`config.mk`:
```
export PLATFORM = ihp-sg13g2
export DESIGN_NAME = alu_iter
export DESIGN_NICKNAME = d
export VERILOG_FILES = /design/src/rtl/alu_iter.sv
export SDC_FILE = /design/constraint.sdc
export NUM_CORES = 1
export LEC_CHECK = 0
export ABC_AREA = 1
export BUFFER_PORTS_ARGS = -buffer_cell sg13g2_buf_2
export CAP_MARGIN = 20
export CORE_MARGIN = 20
export CORE_UTILIZATION = 60
export DETAILED_ROUTE_END_ITERATION = 16
export PLACE_DENSITY = 0.8
export SYNTH_ARGS = -nofsm -noshare
export SYNTH_HDL_FRONTEND = slang
export SYNTH_SLANG_ARGS = --single-unit
```
`constraint.sdc`:
```
create_clock -name clk -period 5.6 [get_ports clk]
set_input_delay 0.84 -clock clk [delete_from_list [all_inputs] [get_ports clk]]
set_output_delay 0.84 -clock clk [all_outputs]
set_load 0.01 [all_outputs]
```
`src/rtl/alu_iter.sv`:
```
// alu_iter: registered EX-stage ALU with single-cycle logic/arith/shift ops
// and iterative unsigned multiply/divide that write MIPS-style HI/LO.
//
// Handshake: start/Aluctl/shamt/input1/input2 are sampled on a rising edge
// only while busy=0; a start seen while busy=1 is dropped with no capture.
// done is a one-cycle pulse marking the cycle in which Aluout/zflag hold a
// freshly written result; a new start may be presented in that same cycle.
module alu_iter #(
    parameter int WIDTH   = 32,
    parameter int SHAMT_W = 5
) (
    input  logic               clk,
    input  logic               reset,
    input  logic               start,
    input  logic [3:0]         Aluctl,
    input  logic [SHAMT_W-1:0] shamt,
    input  logic [WIDTH-1:0]   input1,
    input  logic [WIDTH-1:0]   input2,
    output logic               busy,
    output logic               done,
    output logic [WIDTH-1:0]   Aluout,
    output logic               zflag,
    output logic [WIDTH-1:0]   hi,
    output logic [WIDTH-1:0]   lo
);

    localparam logic [3:0] OP_AND   = 4'd0;
    localparam logic [3:0] OP_OR    = 4'd1;
    localparam logic [3:0] OP_ADD   = 4'd2;
    localparam logic [3:0] OP_SLL   = 4'd3;
    localparam logic [3:0] OP_SRL   = 4'd4;
    localparam logic [3:0] OP_SRA   = 4'd5;
    localparam logic [3:0] OP_SUB   = 4'd6;
    localparam logic [3:0] OP_SLT   = 4'd7;
    localparam logic [3:0] OP_SLTU  = 4'd8;
    localparam logic [3:0] OP_XOR   = 4'd9;
    localparam logic [3:0] OP_MULTU = 4'd10;
    localparam logic [3:0] OP_DIVU  = 4'd11;
    localparam logic [3:0] OP_NOR   = 4'd12;
    localparam logic [3:0] OP_MFHI  = 4'd13;
    localparam logic [3:0] OP_MFLO  = 4'd14;
    localparam logic [3:0] OP_ORI   = 4'd15;

    // Low 16 bits of B form the ORI immediate; narrower datapaths use all bits.
    localparam logic [WIDTH-1:0]   IMM_MASK  = WIDTH'(32'h0000_FFFF);
    localparam logic [SHAMT_W-1:0] LAST_STEP = SHAMT_W'(WIDTH - 1);

    typedef enum logic [1:0] {
        S_IDLE = 2'd0,
        S_RUN  = 2'd1,
        S_FIN  = 2'd2
    } state_t;

    state_t             state_q, state_d;
    logic [SHAMT_W-1:0] cnt_q, cnt_d;
    logic               is_div_q, is_div_d;
    logic [WIDTH-1:0]   b_q, b_d;           // multiplicand or divisor
    logic [WIDTH-1:0]   work_hi_q, work_hi_d; // product high / partial remainder
    logic [WIDTH-1:0]   work_lo_q, work_lo_d; // multiplier / dividend->quotient
    logic               busy_q, busy_d;
    logic               done_q, done_d;
    logic [WIDTH-1:0]   aluout_q, aluout_d;
    logic               zflag_q, zflag_d;
    logic [WIDTH-1:0]   hi_q, hi_d;
    logic [WIDTH-1:0]   lo_q, lo_d;

    logic [WIDTH-1:0]   alu_res;
    logic               is_iter_op;
    logic [WIDTH:0]     mul_sum;
    logic [WIDTH-1:0]   mul_hi_nxt;
    logic [WIDTH-1:0]   mul_lo_nxt;
    logic [WIDTH:0]     div_shift;
    logic               div_ge;
    logic [WIDTH-1:0]   div_hi_nxt;
    logic [WIDTH-1:0]   div_lo_nxt;

    assign is_iter_op = (Aluctl == OP_MULTU) || (Aluctl == OP_DIVU);

    // Single-cycle result, computed straight from the issue-time inputs.
    always_comb begin
        alu_res = '0;
        case (Aluctl)
            OP_AND:  alu_res = input1 & input2;
            OP_OR:   alu_res = input1 | input2;
            OP_ADD:  alu_res = input1 + input2;
            OP_SLL:  alu_res = input2 << shamt;
            OP_SRL:  alu_res = input2 >> shamt;
            OP_SRA:  alu_res = $unsigned($signed(input2) >>> shamt);
            OP_SUB:  alu_res = input1 - input2;
            OP_SLT:  alu_res = {{(WIDTH-1){1'b0}}, ($signed(input1) < $signed(input2))};
            OP_SLTU: alu_res = {{(WIDTH-1){1'b0}}, (input1 < input2)};
            OP_XOR:  alu_res = input1 ^ input2;
            OP_NOR:  alu_res = ~(input1 | input2);
            OP_MFHI: alu_res = hi_q;
            OP_MFLO: alu_res = lo_q;
            OP_ORI:  alu_res = input1 | (input2 & IMM_MASK);
            default: alu_res = '0;
        endcase
    end

    // One iteration step for each iterative op: shift-add multiply and
    // restoring shift-subtract divide. A zero divisor always "subtracts",
    // which naturally yields quotient all-ones and remainder = dividend.
    always_comb begin
        mul_sum    = {1'b0, work_hi_q} + (work_lo_q[0] ? {1'b0, b_q} : {(WIDTH+1){1'b0}});
        mul_hi_nxt = mul_sum[WIDTH:1];
        mul_lo_nxt = {mul_sum[0], work_lo_q[WIDTH-1:1]};

        div_shift  = {work_hi_q, work_lo_q[WIDTH-1]};
        div_ge     = (div_shift >= {1'b0, b_q});
        // When subtracting, the true difference is below b_q, so WIDTH bits suffice.
        div_hi_nxt = div_ge ? (div_shift[WIDTH-1:0] - b_q) : div_shift[WIDTH-1:0];
        div_lo_nxt = {work_lo_q[WIDTH-2:0], div_ge};
    end

    // Next-state and next-output logic for the IDLE/RUN/FIN sequencer.
    always_comb begin
        state_d   = state_q;
        cnt_d     = cnt_q;
        is_div_d  = is_div_q;
        b_d       = b_q;
        work_hi_d = work_hi_q;
        work_lo_d = work_lo_q;
        busy_d    = busy_q;
        done_d    = 1'b0;
        aluout_d  = aluout_q;
        zflag_d   = zflag_q;
        hi_d      = hi_q;
        lo_d      = lo_q;

        case (state_q)
            S_IDLE: begin
                if (start) begin
                    if (is_iter_op) begin
                        state_d   = S_RUN;
                        cnt_d     = '0;
                        busy_d    = 1'b1;
                        is_div_d  = (Aluctl == OP_DIVU);
                        work_hi_d = '0;
                        if (Aluctl == OP_DIVU) begin
                            b_d       = input2;
                            work_lo_d = input1;
                        end else begin
                            b_d       = input1;
                            work_lo_d = input2;
                        end
                    end else begin
                        aluout_d = alu_res;
                        zflag_d  = (alu_res == '0);
                        done_d   = 1'b1;
                    end
                end
            end
            S_RUN: begin
                if (is_div_q) begin
                    work_hi_d = div_hi_nxt;
                    work_lo_d = div_lo_nxt;
                end else begin
                    work_hi_d = mul_hi_nxt;
                    work_lo_d = mul_lo_nxt;
                end
                cnt_d = cnt_q + SHAMT_W'(1);
                if (cnt_q == LAST_STEP) begin
                    state_d = S_FIN;
                end
            end
            S_FIN: begin
                hi_d     = work_hi_q;
                lo_d     = work_lo_q;
                aluout_d = work_lo_q;
                zflag_d  = (work_lo_q == '0);
                done_d   = 1'b1;
                busy_d   = 1'b0;
                state_d  = S_IDLE;
            end
            default: begin
                state_d = S_IDLE;
                busy_d  = 1'b0;
            end
        endcase
    end

    // State register; synchronous reset aborts any op in flight.
    always_ff @(posedge clk) begin
        if (reset) begin
            state_q   <= S_IDLE;
            cnt_q     <= '0;
            is_div_q  <= 1'b0;
            b_q       <= '0;
            work_hi_q <= '0;
            work_lo_q <= '0;
            busy_q    <= 1'b0;
            done_q    <= 1'b0;
            aluout_q  <= '0;
            zflag_q   <= 1'b1;
            hi_q      <= '0;
            lo_q      <= '0;
        end else begin
            state_q   <= state_d;
            cnt_q     <= cnt_d;
            is_div_q  <= is_div_d;
            b_q       <= b_d;
            work_hi_q <= work_hi_d;
            work_lo_q <= work_lo_d;
            busy_q    <= busy_d;
            done_q    <= done_d;
            aluout_q  <= aluout_d;
            zflag_q   <= zflag_d;
            hi_q      <= hi_d;
            lo_q      <= lo_d;
        end
    end

    assign busy   = busy_q;
    assign done   = done_q;
    assign Aluout = aluout_q;
    assign zflag  = zflag_q;
    assign hi     = hi_q;
    assign lo     = lo_q;

endmodule

```
* Yosys cells after proc, flatten, opt, wreduce, memory -nomap -nowiden
Cells that the tools add are included.
Operators by class: $add $sub $neg 5, equality and inequality tests 22, muxes and demuxes 32, reductions and logical operators 12, shift-type cells 3, $lt $le $gt $ge 3, bitwise logic cells 6
Operators with widths (count):
- $pmux W32 S14 | 1
- $mux W32 | 12
- $pmux W32 S2 | 3
- $logic_not A32 Y1 | 2
- $lt A32 B32 Y1 | 2
- $sub A32 B32 Y32 | 2
- $add A32 B32 Y33 | 1
- $ge A33 B32 Y1 | 1
- $add A32 B32 Y32 | 1
- $and A32 B32 Y32 | 1
- $eq A4 B4 Y1 const B | 8
- $not A32 Y32 | 1
- $or A32 B16 Y32 | 1
- $or A32 B32 Y32 | 1
- $shl A32 B5 Y32 | 1
- $shr A32 B5 Y32 | 1
- $sshr A32 B5 Y32 | 1
- $xor A32 B32 Y32 | 1
- $eq A4 B3 Y1 const B | 4
- $reduce_and A3 Y1 | 5
- $mux W5 | 2
- $pmux W5 S2 | 1
- $eq A4 B2 Y1 const B | 2
- $ne A2 B2 Y1 const B | 4
- 14 further kinds | 24
Word-level totals: input bits 76, output and inout port bits 99, register bits after elaboration 203

* Logic depth before layout (Yosys ltp)
Gate-level depths: netlist of the first run.
depth in word-level cells 7, mapped depth 43

* Worst setup path after synthesis of the first run
No wires, ideal clock.
path kind in2reg, start input port shamt[0], end register zflag_q (netlist: zflag), path buffers 4, stages 38, slack 2.254 ns, required time 5.483 ns, data arrival time 3.229 ns, cells stage by stage buf_4 -> buf_8 -> buf_8 -> buf_8 -> nand2_2 -> o21ai_1 -> o21ai_1 -> a21oi_1 -> and2_1 -> nor2_1 -> nand2_1 -> a21oi_1 -> nand2_1 -> nor2_1 -> nand3_1 -> nor3_1 -> nand2_1 -> nor2_1 -> [... 2 more ...] -> nand2_1 -> nor2_1 -> nand2_1 -> nor2_1 -> nand2_1 -> nor2_1 -> nand3_1 -> nor3_1 -> nand3_1 -> nor2_1 -> nand2_2 -> nor2_2 -> nand3_1 -> nor3_2 -> nand2_2 -> nand2_1 -> nand2_2 -> nand2_2
On the way: cells in the longest elaborated chain, start to end 6, elaborated cells between the ends (all ways) 8, classes of those cells 3 x shift; 4 x mux; 1 x reduce/logical
Ends and longest elaborated chain:
- start: declaration | RTL line 16 | input logic [SHAMT_W-1:0] shamt,
- $sshr A32 B5 Y32, or another cell as far along | RTL line 88 | OP_SRA: alu_res = $unsigned($signed(input2) >>> shamt);
- $pmux W32 S14 * | RTL line 82 | case (Aluctl)
- $logic_not A32 Y1 * | RTL line 149 | zflag_d = (alu_res == '0);
- $mux W1 * | RTL line 134 | if (is_iter_op) begin
- $mux W1 * | RTL line 133 | if (start) begin
- $pmux W1 S2 * | RTL line 131 | case (state_q)
- end signal: assignment | RTL line 208 | zflag_q <= zflag_d;
- end: declaration | RTL line 63 | logic zflag_q, zflag_d;
Mark *: on every way between the ends. The rest lies on a longest branch, timed or not. The select of a mux whose other input is x is not followed. A chain may end at the register's enable or synchronous reset.

* Worst setup path in the final report of the first run
Ends and elaborated chain as after synthesis.

==> results of run 1 <==
worst reg2reg max path, delay by kind of cell (launching register included):
kind | cells | stage delay, ns
AND/OR/NAND/NOR | 36 | 2.55
buffers and inverters | 2 | 0.48
flip-flops | 1 | 0.35
AO/OA/AOI/OAI | 2 | 0.16
through the flow:
step	setup WS (ns)	utilization	power, W	instance area, µm²	cells
CTS	1.58	0.658	0.00401	42600	3974
global route	1.18	0.658	0.00415	42600	3974
floorplan	2.25	-	0.00260	40800	3805
detailed placement	1.24	0.636	0.00278	41200	3939
global placement	1.30	0.636	0.00277	41200	3939
finish	1.46	0.658	0.00403	42600	3974
power by group:
group | internal, W | switching [W] | total [W]
Combinational | 0.000233 | 0.000526 | 0.000759
Sequential | 0.00201 | 0.0000246 | 0.00203
Clock | 0.000790 | 0.000450 | 0.00124
Total | 0.00303 | 0.00100 | 0.00403
state kept, by name, summed over array words and instances (netlist names):
register / flops
state_q: 2
busy: 1
hi: 32
cnt_q: 5
is_div_q: 1
Aluout: 32
lo: 32
b_q: 32
zflag: 1
done: 1
work_hi_q: 32
work_lo_q: 32
metal layers:
metal   GRT usage  share of wire  routed length, µm  vias up
Metal4     0.0109           0.10              11600      100
Metal3      0.267           0.45              50600     1495
Metal1          -              -                  -    12500
Metal2      0.374           0.43              47800    11500
Metal5    0.00548          0.014               1570        -
layout by cell type (no fill, tap or decap), types with 48 or more instances in the layout:
cell type,instances
o21ai_1,385
buf_2,175
nor2b_1,48
nor2_1,347
a22oi_1,109
nand2_2,150
inv_1,321
buf_1,256
dfrbpq_1,203
a21oi_1,429
tiehi,203
nand2_1,710
nand3_1,200
nor3_1,76
nand2b_1,75
final cells by class:
cell class              count  area (µm²)
tie cells                 203        1470
repair buffers            431        3450
multi-input cells        2737       24200
clock buffers              33        1390
fillers                  3718       22200
flip-flops and latches    203        9940
clock inverters             2        16.3
inverters                 365        2130
worst min path at each step:
stage                                      from  cells after the start                       to
after global placement    cnt_q[3]$_SDFFE_PP0P_                      2    cnt_q[3]$_SDFFE_PP0P_
after global routing      cnt_q[4]$_SDFFE_PP0P_                      2    cnt_q[4]$_SDFFE_PP0P_
final                     cnt_q[4]$_SDFFE_PP0P_                      2  state_q[1]$_SDFFE_PP0P_
after CTS                 cnt_q[4]$_SDFFE_PP0P_                      2  state_q[1]$_SDFFE_PP0P_
after floorplan           cnt_q[3]$_SDFFE_PP0P_                      2    cnt_q[3]$_SDFFE_PP0P_
after detailed placement  cnt_q[4]$_SDFFE_PP0P_                      2  state_q[1]$_SDFFE_PP0P_
logic make-up after synthesis:
family / share of synthesized area
compound gates: 0.236
xor+xnor: 0.0162
buf+inv: 0.132
flops: 0.253
mux: 0.00783
other cells: 0.000184
simple gates: 0.356
==> impl_metrics.tcl, run 1 <==
set metrics [dict create \
    status "completed" \
    grt_pass1_wl_um 167000 \
    setup-violations-final 0 \
    whs_ns 0.279 \
    synth_most_common_cell "nand2_1" \
    hold_violations 0 \
    routedWlPerCell_um 28.1 \
    slowest_delay_ns 0.17 \
    post-cts-setup-buffers 0 \
    rr_worst_depth 40 \
    track_usage 0.162 \
    hold_buffers 0 \
    yosysTopAreaCell "dfrbpq_1" \
    drcViolationCount 0 \
    rrSetupSlack_ns 1.93 \
    drv_cap 0 \
    start_util 0.608 \
    via_per_inst 6.45 \
    nWellTaps 0 \
    yosysUniqueCellTypes 37 \
    cp-startpoint "shamt[0]" \
    synthCells 3603 \
    critPathTopFamily "simple AND/OR/NAND/NOR gates" \
    grt_pass1_vias 24000 \
    rsz0062_at_grt "false" \
    powerDensity_nw_per_um2 94.6 \
    slew_violations 0 \
    syn_area_um2 39400 \
    worstSetupEndpointType "flop" \
    cp.buffers_inverters 6 \
    ys.flop_type "dfrbpq_1" \
    ys_ff_latch 203 \
    rows 67 \
    ir_drop_uv 3480 \
    fin_skew_ns 0.0170 \
    diodes 0 \
    ys_warn_count 1 \
    dp_hpwl_um 93500 \
    clock_sinks 203 \
    grt_start_max_net_pins 9 \
    timing.rr.end "work_hi_q[11]$_SDFFE_PP0P_" \
    cp_common_cell "nand2_1" \
    insertion_delay_ns 0.32 \
    overflow 0 \
    port_buffers 174 \
    slowest_stage "buf_1" \
    die_w_um 296 \
    ys_top_cells_by_count "nand2_1 (710), a21oi_1 (429), o21ai_1 (385), nor2_1 (347), inv_1 (320)" \
    postSynthAreaPerCell_um2 10.9 \
    io_pins 175 \
    critPathRequiredTime_ns 5.80 \
    root_buffer "buf_8" \
    cts_tree "built" \
    first_iter_violations 2165 \
    synth.area.top_cells "dfrbpq_1 (25%), nand2_1 (13%), a21oi_1 (9.9%)" \
    drt-pass1-iter-count 5 \
    num_vias 25600 \
    period_share 0.739 \
    die_area_um2 87700 \
    slew_headroom 0.789 \
    min_path_type "flop to flop" \
    fin_tns_setup_ns 0 \
    critPathKind "input port to flop" \
    worstPathArrival_ns 4.33 \
    cts_resized 0 \
    clk_path_buf_depth 3 \
    tightest_slew_ns 0.529 \
    cts_made_buffers 31 \
    cp.depth 40 \
    clkSlewWorstSetupHoldPaths_ns 0.03 \
    die_h_um 296 \
    crit_end "zflag$_SDFFE_PP1P_" \
    coreArea_um2 64800 \
    synth_top_area_frac 0.253 \
    htreeDepth 2 \
    drv_fanout 0 \
    period_needed_ns 4.14 \
    p_leak_nw 1530 \
    antenna_found_initial 0 \
    cp-start-kind "input port" \
    drive_gt1_frac 0.112 \
    ant_nets 0 \
    r2r-start "work_lo_q[31]$_SDFFE_PP0P_" \
    globalplace.congestion 0.653 \
    nets 4048 \
    totalWireLength_um 112000 \
    worstPathMaxFanout 8 \
    seq_area_frac_synth 0.253 \
    fmax_mhz 242 \
    area_delta_synth_final_pct 8.29 \
]
(Power assumes the default switching activity.)
==> run 2, diff against run 1 <==
ABC_AREA = 0   (was 1)
PLACE_DENSITY = 0.79   (was 0.8)
clock period = 4.31 ns   (was 5.6 ns; I/O delays follow)
==> impl_metrics.tcl, run 2 <==
set metrics [dict create \
    status "completed" \
    timing.rr.end "work_hi_q[30]$_SDFFE_PP0P_" \
    whs_ns 0.310 \
    grt_pass1_vias 27300 \
    setup-violations-final 0 \
    fmax_mhz 272 \
    grt_start_max_net_pins 9 \
    die_area_um2 99200 \
    ys_top_cells_by_count "nand2_1 (544), o21ai_1 (395), buf_1 (376), nor2_1 (375), a21oi_1 (327)" \
    synth_comb_area_leader "simple AND/OR/NAND/NOR gates" \
    seq_area_frac_synth 0.219 \
    whs_path_depth 2 \
    worstPathArrival_ns 3.86 \
    totalWireLength_um 139000 \
    track_usage 0.177 \
    layout_common_cells "nand2_1 (544), buf_1 (415), o21ai_1 (395)" \
    root_buffer "buf_8" \
    min_path_type "flop to flop" \
    coreArea_um2 74700 \
    period_needed_ns 3.68 \
    rsz0062_at_grt "false" \
    globalplace.congestion 0.700 \
    ant_nets 0 \
    critPathRequiredTime_ns 4.50 \
    clkSlewWorstSetupHoldPaths_ns 0.03 \
    cts_resized 0 \
    worstSetupEndpointType "flop" \
    start_util 0.607 \
    tightest_slew_ns 0.859 \
    insertion_delay_ns 0.33 \
    antenna_found_initial 0 \
    die_h_um 315 \
    rrSetupSlack_ns 0.83 \
    wl_metal3_um 63900 \
    via_per_inst 7.23 \
    cp-start-kind "input port" \
    diodes 0 \
    period_share 0.853 \
    overflow 0 \
    rr_worst_depth 18 \
    first_iter_violations 3263 \
    dp_hpwl_um 116000 \
    drive_gt1_frac 0.0597 \
    cts_tree "built" \
    min_to "state_q[1]$_SDFFE_PP0P_" \
    routedWlPerCell_um 33.8 \
    synthSimpleGateAreaFrac 0.296 \
    yosysTopAreaCell "dfrbpq_1" \
    ys.flop_type "dfrbpq_1" \
    drv_fanout 0 \
    port_buffers 174 \
    synth.area.mux_share 0.0963 \
    slew_headroom 0.657 \
    p_leak_nw 1820 \
    clock_sinks 203 \
    slew_violations 0 \
    yosysUniqueCellTypes 40 \
    synth_top_area_frac 0.219 \
    io_pins 175 \
    grt_pass1_wl_um 202000 \
    yosys.area_share.xor_xnor 0.0499 \
    die_w_um 315 \
    ys_ff_latch 203 \
    area_delta_synth_final_pct 6.98 \
    nWellTaps 0 \
    synth_most_common_cell "nand2_1" \
    hold_buffers 0 \
    drcViolationCount 0 \
    rows 72 \
    wl_metal4_um 17200 \
    synth_compound_area_frac 0.227 \
    post-cts-setup-buffers 0 \
    drt-pass1-iter-count 5 \
    postSynthAreaPerCell_um2 12.0 \
    final_common_cell "nand2_1" \
    synthCells 3796 \
    synth.area.top_cells "dfrbpq_1 (22%), nand2_1 (8.7%), o21ai_1 (7.9%)" \
    critPathKind "input port to flop" \
    cts_made_buffers 31 \
    num_vias 29800 \
    htreeDepth 2 \
    hold_violations 0 \
    nets 4197 \
    ir_drop_uv 5170 \
    ys_warn_count 1 \
    r2r-start "work_lo_q[0]$_SDFFE_PP0P_" \
    powerDensity_nw_per_um2 114 \
    hold_start "cnt_q[4]$_SDFFE_PP0P_" \
    clk_path_buf_depth 3 \
    fin_tns_setup_ns 0 \
    fin_skew_ns 0.0172 \
    syn_area_um2 45400 \
    worstPathMaxFanout 8 \
    drv_cap 0 \
    metal2_length_um 54500 \
]
==> run 2: worst max-delay path: stages <==
cell	delay, ns
buf_2	0.10
buf_1	0.20
buf_1	0.24
buf_1	0.24
mux4_1	0.20
mux2_1	0.16
mux2_1	0.13
nand2_1	0.08
nand2_1	0.12
a221oi_1	0.20
o21ai_1	0.20
nor3_1	0.21
nand4_1	0.17
nor4_1	0.20
nand4_1	0.15
nor4_1	0.26
nand4_1	0.23
a22oi_1	0.11
==> run 2: layout make-up <==
class / count / area [µm²]
clock inverter: 2 / 16.3
inverter: 110 / 604
tie: 203 / 1470
sequential: 203 / 9940
clock buffer: 33 / 1390
fill: 4165 / 26200
multi-input combinational: 2967 / 30400
timing repair buffer: 605 / 4760
==> run 2: kinds of logic after synthesis <==
| family | count (synthesis) |
|---|---|
| other | 1 |
| flip-flops | 203 |
| AO/OA/AOI/OAI | 1024 |
| XOR/XNOR | 156 |
| buffers and inverters | 625 |
| multiplexers | 177 |
| AND/OR/NAND/NOR | 1610 |
==> run 2: worst max-delay path by stage <==
stage,start,end,slack [ns],cells after the start
4_1_cts,shamt[1],zflag$_SDFFE_PP1P_,0.83,18
6_report,shamt[1],zflag$_SDFFE_PP1P_,0.63,18
2_1_floorplan,shamt[0],zflag$_SDFFE_PP1P_,1.08,17
5_1_grt,input2[4],zflag$_SDFFE_PP1P_,0.53,17
3_3_place_gp,input2[4],zflag$_SDFFE_PP1P_,0.51,17
3_5_place_dp,shamt[1],zflag$_SDFFE_PP1P_,0.49,18
==> run 2: per-stage QoR <==
stage / instances / instance area (µm²) / total power, W / util / setup slack (ns)
2_1_floorplan: 3998 / 46900 / 0.00355 / - / 1.08
3_3_place_gp: 4088 / 47200 / 0.00385 / 0.631 / 0.507
3_5_place_dp: 4088 / 47200 / 0.00386 / 0.631 / 0.491
4_1_cts: 4123 / 48600 / 0.00546 / 0.650 / 0.831
5_1_grt: 4123 / 48600 / 0.00566 / 0.650 / 0.534
6_report: 4123 / 48600 / 0.00551 / 0.650 / 0.632
==> run 2: routing by layer <==
metal	GRT usage	part of all wire
Metal2	0.387	0.39
Metal3	0.302	0.46
Metal5	0.00852	0.028
Metal4	0.0207	0.12
==> run 2: where the power goes <==
group / switching (W) / total [W] / internal, W
logic: 0.000791 / 0.00126 / 0.000469
clock network: 0.000587 / 0.00161 / 0.00103
registers: 0.0000329 / 0.00264 / 0.00261
==> run 3, diff against run 2 <==
CORE_MARGIN = unset   (was 20)
MAX_ROUTING_LAYER = Metal4   (was unset)
==> impl_metrics.tcl, run 3 (synthesis gave the netlist of run 2 again) <==
set metrics [dict create \
    globalplace.congestion 0.860 \
    drt-pass1-iter-count 6 \
    layout_common_cells "nand2_1 (544), buf_1 (418), o21ai_1 (395)" \
    utilization 0.650 \
    cts_made_buffers 31 \
    track_usage 0.246 \
    insertion_delay_ns 0.33 \
    routedWlPerCell_um 33.2 \
    die_h_um 310 \
    io_pins 175 \
    totalWireLength_um 137000 \
    htreeDepth 2 \
    die_area_um2 96100 \
    nWellTaps 0 \
    clkSlewWorstSetupHoldPaths_ns 0.03 \
    area_delta_synth_final_pct 7.02 \
    overflow 0 \
    grt_pass1_vias 27600 \
    setup-violations-final 0 \
    hold_buffers 0 \
    hold_violations 0 \
    critPathRequiredTime_ns 4.51 \
    antenna_found_initial 0 \
    root_buffer "buf_8" \
    via_per_inst 7.15 \
    rsz0062_at_grt "false" \
    grt_pass1_wl_um 201000 \
    coreArea_um2 74700 \
    period_share 0.859 \
    nets 4198 \
    period_needed_ns 3.70 \
    worstSetupEndpointType "flop" \
    tightest_slew_ns 0.879 \
    ir_drop_uv 7280 \
    fin_tns_setup_ns 0 \
    cp-start-kind "input port" \
    worstPathMaxFanout 8 \
    critPathKind "input port to flop" \
    powerDensity_nw_per_um2 115 \
    ant_nets 0 \
    dp_hpwl_um 112000 \
    cts_resized 0 \
    slew_violations 0 \
    start_util 0.607 \
    clk_path_buf_depth 3 \
    min_path_type "flop to flop" \
    first_iter_violations 3458 \
    cts_tree "built" \
    diodes 0 \
    rows 72 \
    post-cts-setup-buffers 0 \
    drive_gt1_frac 0.0592 \
    drv_cap 0 \
    fmax_mhz 270 \
    die_w_um 310 \
    final_common_cell "nand2_1" \
    drcViolationCount 0 \
    drv_fanout 0 \
    slew_headroom 0.649 \
    p_leak_nw 1800 \
    num_vias 29500 \
    status "completed" \
    port_buffers 174 \
    grt_start_max_net_pins 9 \
    clock_sinks 203 \
    worstPathArrival_ns 3.90 \
    fin_skew_ns 0.0226 \
]
run 3: cell types whose count changed in the layout (fill, tap and decap cells not counted):
cell / change
inv_1: -1
buf_1: +3
buf_16: +1
buf_8: -1
inv_4: -1
buf_2: -1
run 3: path summary, 6_finish.rpt:
| kind | from | to | slack (ns) | cells after the start |
|---|---|---|---|---|
| worst max register to register | work_lo_q[0]$_SDFFE_PP0P_ | work_hi_q[30]$_SDFFE_PP0P_ | 0.82 | 17 |
| worst max-delay path | shamt[0] | zflag$_SDFFE_PP1P_ | 0.61 | 17 |
| worst min-delay path | work_hi_q[18]$_SDFFE_PP0P_ | hi[18]$_SDFFE_PP0P_ | 0.31 | 2 |
| worst min register to register | work_hi_q[18]$_SDFFE_PP0P_ | hi[18]$_SDFFE_PP0P_ | 0.31 | 2 |
run 3: final cells by class:
class | count | area (µm²)
tie cells | 203 | 1470
flip-flops and latches | 203 | 9940
repair buffers | 606 | 4740
multi-input cells | 2967 | 30400
inverters | 110 | 604
fillers | 4219 | 26200
clock buffers | 34 | 1430
run 3: stage by stage:
stage / instances / power [W] / area (µm²) / hold WS, ns / setup slack [ns]
finish: 4123 / 0.00556 / 48600 / 0.306 / 0.608
global route: 4123 / 0.00571 / 48600 / 0.334 / 0.531
CTS: 4123 / 0.00550 / 48600 / 0.308 / 0.820
detailed placement: 4089 / 0.00385 / 47100 / 0.299 / 0.488
global placement: 4089 / 0.00384 / 47100 / 0.296 / 0.510
floorplan: 3998 / 0.00355 / 46900 / 0.271 / 1.08
run 3: worst max-delay path: stages:
cell	delay, ns
buf_2	0.15
buf_2	0.22
buf_1	0.32
mux4_1	0.33
nor2_1	0.07
a21oi_1	0.07
nand2_1	0.06
nand4_1	0.12
nor4_1	0.20
nand3b_1	0.36
nor3_1	0.28
nand4_1	0.25
nor4_1	0.23
nand4_1	0.16
nor4_1	0.19
nand4_1	0.15
a22oi_1	0.10
run 3: power by group:
| group | total, W | switching [W] | internal, W |
|---|---|---|---|
| Clock | 0.00166 | 0.000602 | 0.00106 |
| Sequential | 0.00264 | 0.0000312 | 0.00261 |
| Combinational | 0.00127 | 0.000795 | 0.000470 |
run 3: per-layer routing:
layer | vias to the layer above | routed length [µm] | GRT usage
Metal5 | - | 0 | -
Metal4 | 0 | 14600 | 0.0130
Metal3 | 2142 | 67000 | 0.312
Metal2 | 13600 | 55100 | 0.394
Metal1 | 13700 | - | -
